==> config.mk <==
export PLATFORM = ihp-sg13g2
export DESIGN_NAME = cnn_stage_sequencer
export DESIGN_NICKNAME = d
export VERILOG_FILES = /design/src/rtl/cnn_stage_sequencer.sv
export SDC_FILE = /design/constraint.sdc
export NUM_CORES = 1
export LEC_CHECK = 0
export CELL_PAD_IN_SITES_DETAIL_PLACEMENT = 1
export CELL_PAD_IN_SITES_GLOBAL_PLACEMENT = 2
export CORE_MARGIN = 22
export CORE_UTILIZATION = 41
export CTS_BUF_LIST = sg13g2_buf_4
export DETAILED_ROUTE_END_ITERATION = 7
export DONT_BUFFER_PORTS = 1
export PLACE_DENSITY = 0.84
export SLEW_MARGIN = 15
export SYNTH_ARGS = -nofsm -noshare
export SYNTH_HDL_FRONTEND = slang
export SYNTH_SLANG_ARGS = --single-unit
==> constraint.sdc <==
create_clock -name S_AXIS_ACLK -period 1.5 [get_ports S_AXIS_ACLK]
set_clock_uncertainty 0.2 [all_clocks]
set_input_delay 0.225 -clock S_AXIS_ACLK [delete_from_list [all_inputs] [get_ports S_AXIS_ACLK]]
set_output_delay 0.225 -clock S_AXIS_ACLK [all_outputs]
set_load 0.05 [all_outputs]
==> src/rtl/cnn_stage_sequencer.sv <==
// Frame-level sequencer for the four CNN layer stages: RUN/GAP per stage, watchdog, done channel.
// Optional macro CNN_SEQ_PERF_EN adds the perf_cycles frame-latency output.
module cnn_stage_sequencer #(
    parameter int GAP_CYCLES  = 2,
    parameter int WDOG_CYCLES = 2047,
    parameter int WDOG_W      = 12
) (
    input  logic        S_AXIS_ACLK,
    input  logic        S_AXIS_ARESETN,
    input  logic        start_valid,
    output logic        start_ready,
    input  logic        abort,
    input  logic [3:0]  to_i,
    output logic [3:0]  en_o,
    output logic [2:0]  stage_o,
    output logic        busy,
    output logic        m_done_valid,
    input  logic        m_done_ready,
    output logic        m_done_err
`ifdef CNN_SEQ_PERF_EN
    ,
    output logic [15:0] perf_cycles
`endif
);

    localparam int GAP_W = (GAP_CYCLES > 1) ? $clog2(GAP_CYCLES) : 1;

    typedef enum logic [1:0] {
        S_IDLE = 2'd0,
        S_RUN  = 2'd1,
        S_GAP  = 2'd2,
        S_DONE = 2'd3
    } state_t;

    state_t              r_state, w_state_nxt;
    logic [1:0]          r_stage, w_stage_nxt;
    logic [WDOG_W-1:0]   r_wdog,  w_wdog_nxt;
    logic [GAP_W-1:0]    r_gap,   w_gap_nxt;
    logic                r_err,   w_err_nxt;
    logic                r_start_ready;
    logic                w_to_hit;
    logic                w_wdog_exp;
    logic                w_start_hs;

    assign w_to_hit   = to_i[r_stage];
    assign w_wdog_exp = (r_wdog >= WDOG_W'(WDOG_CYCLES - 1));
    assign w_start_hs = start_valid & r_start_ready;

    always_ff @(posedge S_AXIS_ACLK or negedge S_AXIS_ARESETN) begin
        if (!S_AXIS_ARESETN) begin
            r_state       <= S_IDLE;
            r_stage       <= 2'd0;
            r_wdog        <= '0;
            r_gap         <= '0;
            r_err         <= 1'b0;
            r_start_ready <= 1'b0;
        end else begin
            r_state       <= w_state_nxt;
            r_stage       <= w_stage_nxt;
            r_wdog        <= w_wdog_nxt;
            r_gap         <= w_gap_nxt;
            r_err         <= w_err_nxt;
            r_start_ready <= (w_state_nxt == S_IDLE);
        end
    end

    // abort is evaluated first so it overrides every other transition in the same cycle
    always_comb begin
        w_state_nxt = r_state;
        w_stage_nxt = r_stage;
        w_wdog_nxt  = r_wdog;
        w_gap_nxt   = r_gap;
        w_err_nxt   = r_err;
        if (abort) begin
            w_state_nxt = S_IDLE;
            w_stage_nxt = 2'd0;
            w_wdog_nxt  = '0;
            w_gap_nxt   = '0;
            w_err_nxt   = 1'b0;
        end else begin
            case (r_state)
                S_IDLE: begin
                    if (w_start_hs) begin
                        w_state_nxt = S_RUN;
                        w_stage_nxt = 2'd0;
                        w_wdog_nxt  = '0;
                    end
                end
                S_RUN: begin
                    if (w_to_hit) begin
                        w_wdog_nxt = '0;
                        w_gap_nxt  = '0;
                        if (r_stage == 2'd3) begin
                            w_state_nxt = S_DONE;
                            w_err_nxt   = 1'b0;
                        end else begin
                            w_state_nxt = S_GAP;
                        end
                    end else if (w_wdog_exp) begin
                        w_state_nxt = S_DONE;
                        w_err_nxt   = 1'b1;
                        w_wdog_nxt  = '0;
                    end else if (r_wdog != '1) begin
                        w_wdog_nxt = r_wdog + 1'b1;
                    end
                end
                S_GAP: begin
                    if (r_gap == GAP_W'(GAP_CYCLES - 1)) begin
                        w_state_nxt = S_RUN;
                        w_stage_nxt = r_stage + 2'd1;
                        w_wdog_nxt  = '0;
                        w_gap_nxt   = '0;
                    end else begin
                        w_gap_nxt = r_gap + 1'b1;
                    end
                end
                S_DONE: begin
                    if (m_done_ready) begin
                        w_state_nxt = S_IDLE;
                        w_err_nxt   = 1'b0;
                    end
                end
                default: begin
                    w_state_nxt = S_IDLE;
                end
            endcase
        end
    end

    assign start_ready  = r_start_ready;
    assign en_o         = (r_state == S_RUN) ? (4'b0001 << r_stage) : 4'b0000;
    assign stage_o      = (r_state == S_RUN) ? ({1'b0, r_stage} + 3'd1) : 3'd0;
    assign busy         = (r_state != S_IDLE);
    assign m_done_valid = (r_state == S_DONE);
    assign m_done_err   = r_err;

`ifdef CNN_SEQ_PERF_EN
    logic [15:0] r_pcnt;
    logic [15:0] r_perf;
    logic [15:0] w_pcnt_inc;

    assign w_pcnt_inc = (r_pcnt == 16'hFFFF) ? r_pcnt : (r_pcnt + 16'd1);

    // r_pcnt counts edges already spent in RUN/GAP; the DONE edge itself adds the final one
    always_ff @(posedge S_AXIS_ACLK or negedge S_AXIS_ARESETN) begin
        if (!S_AXIS_ARESETN) begin
            r_pcnt <= 16'd0;
            r_perf <= 16'd0;
        end else begin
            if (r_state == S_IDLE && w_start_hs && !abort) begin
                r_pcnt <= 16'd0;
            end else if (r_state == S_RUN || r_state == S_GAP) begin
                r_pcnt <= w_pcnt_inc;
            end
            if (r_state == S_RUN && w_state_nxt == S_DONE) begin
                r_perf <= w_pcnt_inc;
            end
        end
    end

    assign perf_cycles = r_perf;
`endif

endmodule

==> impl_metrics.json <==
{
  "p_total_mw": 1.10,
  "synth-compound-area-share": 0.127,
  "gp_congestion": 0.482,
  "dpl-instance-area_um2": 2050,
  "synthCells": 132,
  "metal3WireLength_um": 1760,
  "final_util": 0.472,
  "ant_nets": 0,
  "cts_tree": "built",
  "rsz0062_at_grt": "no",
  "synth_cell_types": 29,
  "grt_max_degree": 19,
  "grt-ovfl-total": 0,
  "synthMuxAreaShare": 0.0561,
  "cellLeakagePower_nw": 149,
  "fp-row-count": 18,
  "min_period_ps": 1420,
  "critPathKind": "flip-flop to output port",
  "synth_top_area_frac": 0.432,
  "setup_ws_ps": 76.7,
  "hold_class": "primary input to flip-flop",
  "taps": 0,
  "wl_metal2_um": 2300,
  "synth_comb_area_leader": "simple AND/OR/NAND/NOR gates",
  "clkLatencyLatePin_ps": 190,
  "initial_core_util": 0.428,
  "dp_slack_ps": 92.3,
  "synth.cell_area_um2": 2040,
  "fin_nets": 164,
  "cts_made_buffers": 5,
  "yosys_warnings": 1,
  "slew-limit-headroom": 0.904,
  "drv_fanout": 0,
  "wl_per_cell_um": 26.7,
  "hold_viol": 0,
  "status": "complete, no violations",
  "synth_area_per_cell_um2": 15.4,
  "yosys_register_bits": 18,
  "endpoint": "stage_o[2]",
  "setup_tns_ps": 0,
  "post-synth-top-count-cell": "dfrbpq_1",
  "hold_depth": 2,
  "drtIter0Drc": 38,
  "synth_area_leaders": "dfrbpq_1 43%, o21ai_1 6.7%, nor2_1 5.0%",
  "period_share": 0.949,
  "n_antenna_cell": 0,
  "dieArea_um2": 13100,
  "cp_max_fo": 7,
  "drive_gt1_frac": 0.181,
  "r2r_end": "r_wdog[6]$_DFFE_PN0P_",
  "stdcell_count": 155,
  "worstReg2RegStart": "r_stage[0]$_DFFE_PN0P_",
  "cp.arrival_ps": 1000,
  "die_h_um": 115,
  "fin_area_um2": 2250,
  "ios": 20,
  "synthSimpleGateAreaFrac": 0.257,
  "yosys.area.top_type": "dfrbpq_1",
  "h-tree-depth": 2,
  "drc": 0,
  "cts.clk_slew.worst_paths_ps": 40,
  "grt_usage": 0.0462,
  "wirelength_um": 4140,
  "reg2reg_slack_ps": 90,
  "crit_start": "r_state[0]$_DFF_PN0_",
  "tightest_slew_ps": 242,
  "first_global_vias": 989,
  "cts.path.max_buffers": 2,
  "port-buffer-count": 0,
  "r2r_cells": 6,
  "start_kind": "flip-flop",
  "cts_sinks": 18,
  "syn-num-nets": 141,
  "fmax_ghz": 0.703,
  "die_x_um": 115,
  "max-vdd-ir-drop_mv": 4.60,
  "vias_per_cell": 6.26,
  "maxCapViolations": 0,
  "grt_antenna_before_repair": 0,
  "cp-end-kind": "output port",
  "dp_cells": 141,
  "yosys-top-cells-count": "18 x dfrbpq_1, 15 x o21ai_1, 14 x nor2_1",
  "ys.flop_type": "dfrbpq_1",
  "required_ps": 1070,
  "synthXorXnorAreaFrac": 0.0356,
  "vias": 971,
  "grt_pass1_wl_um": 6310,
  "metal4_length_um": 81,
  "hpwl_um": 3020,
  "coreArea_um2": 4770,
  "setup-violations-final": 0,
  "clockRootBuffer": "buf_4",
  "hold_slack_ps": 35.1,
  "yosysSeqAreaShare": 0.432,
  "slew_violations": 0,
  "power_density_nw_per_um2": 490,
  "dr.pass1.iters": 4,
  "syn2layout_area_growth_pct": 10.3
}
## repair_timing
item                                    CTS  global route
setup buffers                             0             2
pin swaps                                 0             1
hold buffers                              3             0
endpoints found under the setup margin    7            11
gates resized for setup                   4             9
hold endpoints to repair                 24             0
cloned                                    0             0
## layer usage
metal	GRT usage	part of all wire	vias up
Metal1	-	-	503
Metal2	0.124	0.56	451
Metal3	0.0684	0.42	17
Metal4	0	0.020	0
Metal5	0	0	-
## report_power, final
| group | switching [mW] | internal [mW] |
|---|---|---|
| combinational | 0.110 | 0.0557 |
| sequential | 0.0166 | 0.673 |
| clock | 0.120 | 0.127 |
| total | 0.248 | 0.855 |
## cell families (layout without fill, tap and decap cells)
kind of cell,after synthesis,in the layout
compound gates,28,28
xor+xnor,5,5
simple gates,57,57
flops,18,18
mux,6,6
buf+inv,18,41
## registers in the layout, summed over array words and instances (netlist names)
signal       flops
r_stage          2
r_gap            1
start_ready      1
m_done_err       1
r_wdog          11
r_state          2
## cell usage in the layout (no fill, tap or decap), types with 4 or more instances in the layout
master | netlist | routed
buf_2 | 0 | 8
a21oi_1 | 11 | 11
nor2_1 | 14 | 12
o21ai_1 | 15 | 15
nand3_1 | 4 | 4
inv_1 | 12 | 14
nor3_1 | 4 | 4
buf_4 | 1 | 6
dfrbpq_1 | 18 | 16
nand2_1 | 9 | 9
nor2b_1 | 5 | 5
xnor2_1 | 5 | 5
buf_1 | 2 | 9
## layout make-up
cell class / instances / area (um^2)
fill: 348 / 2520
multi-input combinational: 96 / 991
clock buffer: 5 / 72.6
timing repair buffer: 22 / 225
inverter: 12 / 65.3
clock inverter: 2 / 10.9
sequential: 18 / 885
## worst min-delay path by stage
stage                               start                     end
finish                       m_done_ready    r_state[0]$_DFF_PN0_
global route                 m_done_ready    r_state[0]$_DFF_PN0_
CTS                          m_done_ready    r_state[0]$_DFF_PN0_
detailed placement                  abort  r_stage[0]$_DFFE_PN0P_
global placement                    abort  r_stage[0]$_DFFE_PN0P_
floorplan           r_wdog[9]$_DFFE_PN0P_   r_wdog[9]$_DFFE_PN0P_
## critical path, cell delays in order, from the launching register on
cell	delay, ps
dfrbpq_2	220
buf_2	110
inv_1	70
nor2_2	100
and3_1	140
buf_4	170
Power figures use the tool's default switching activity.
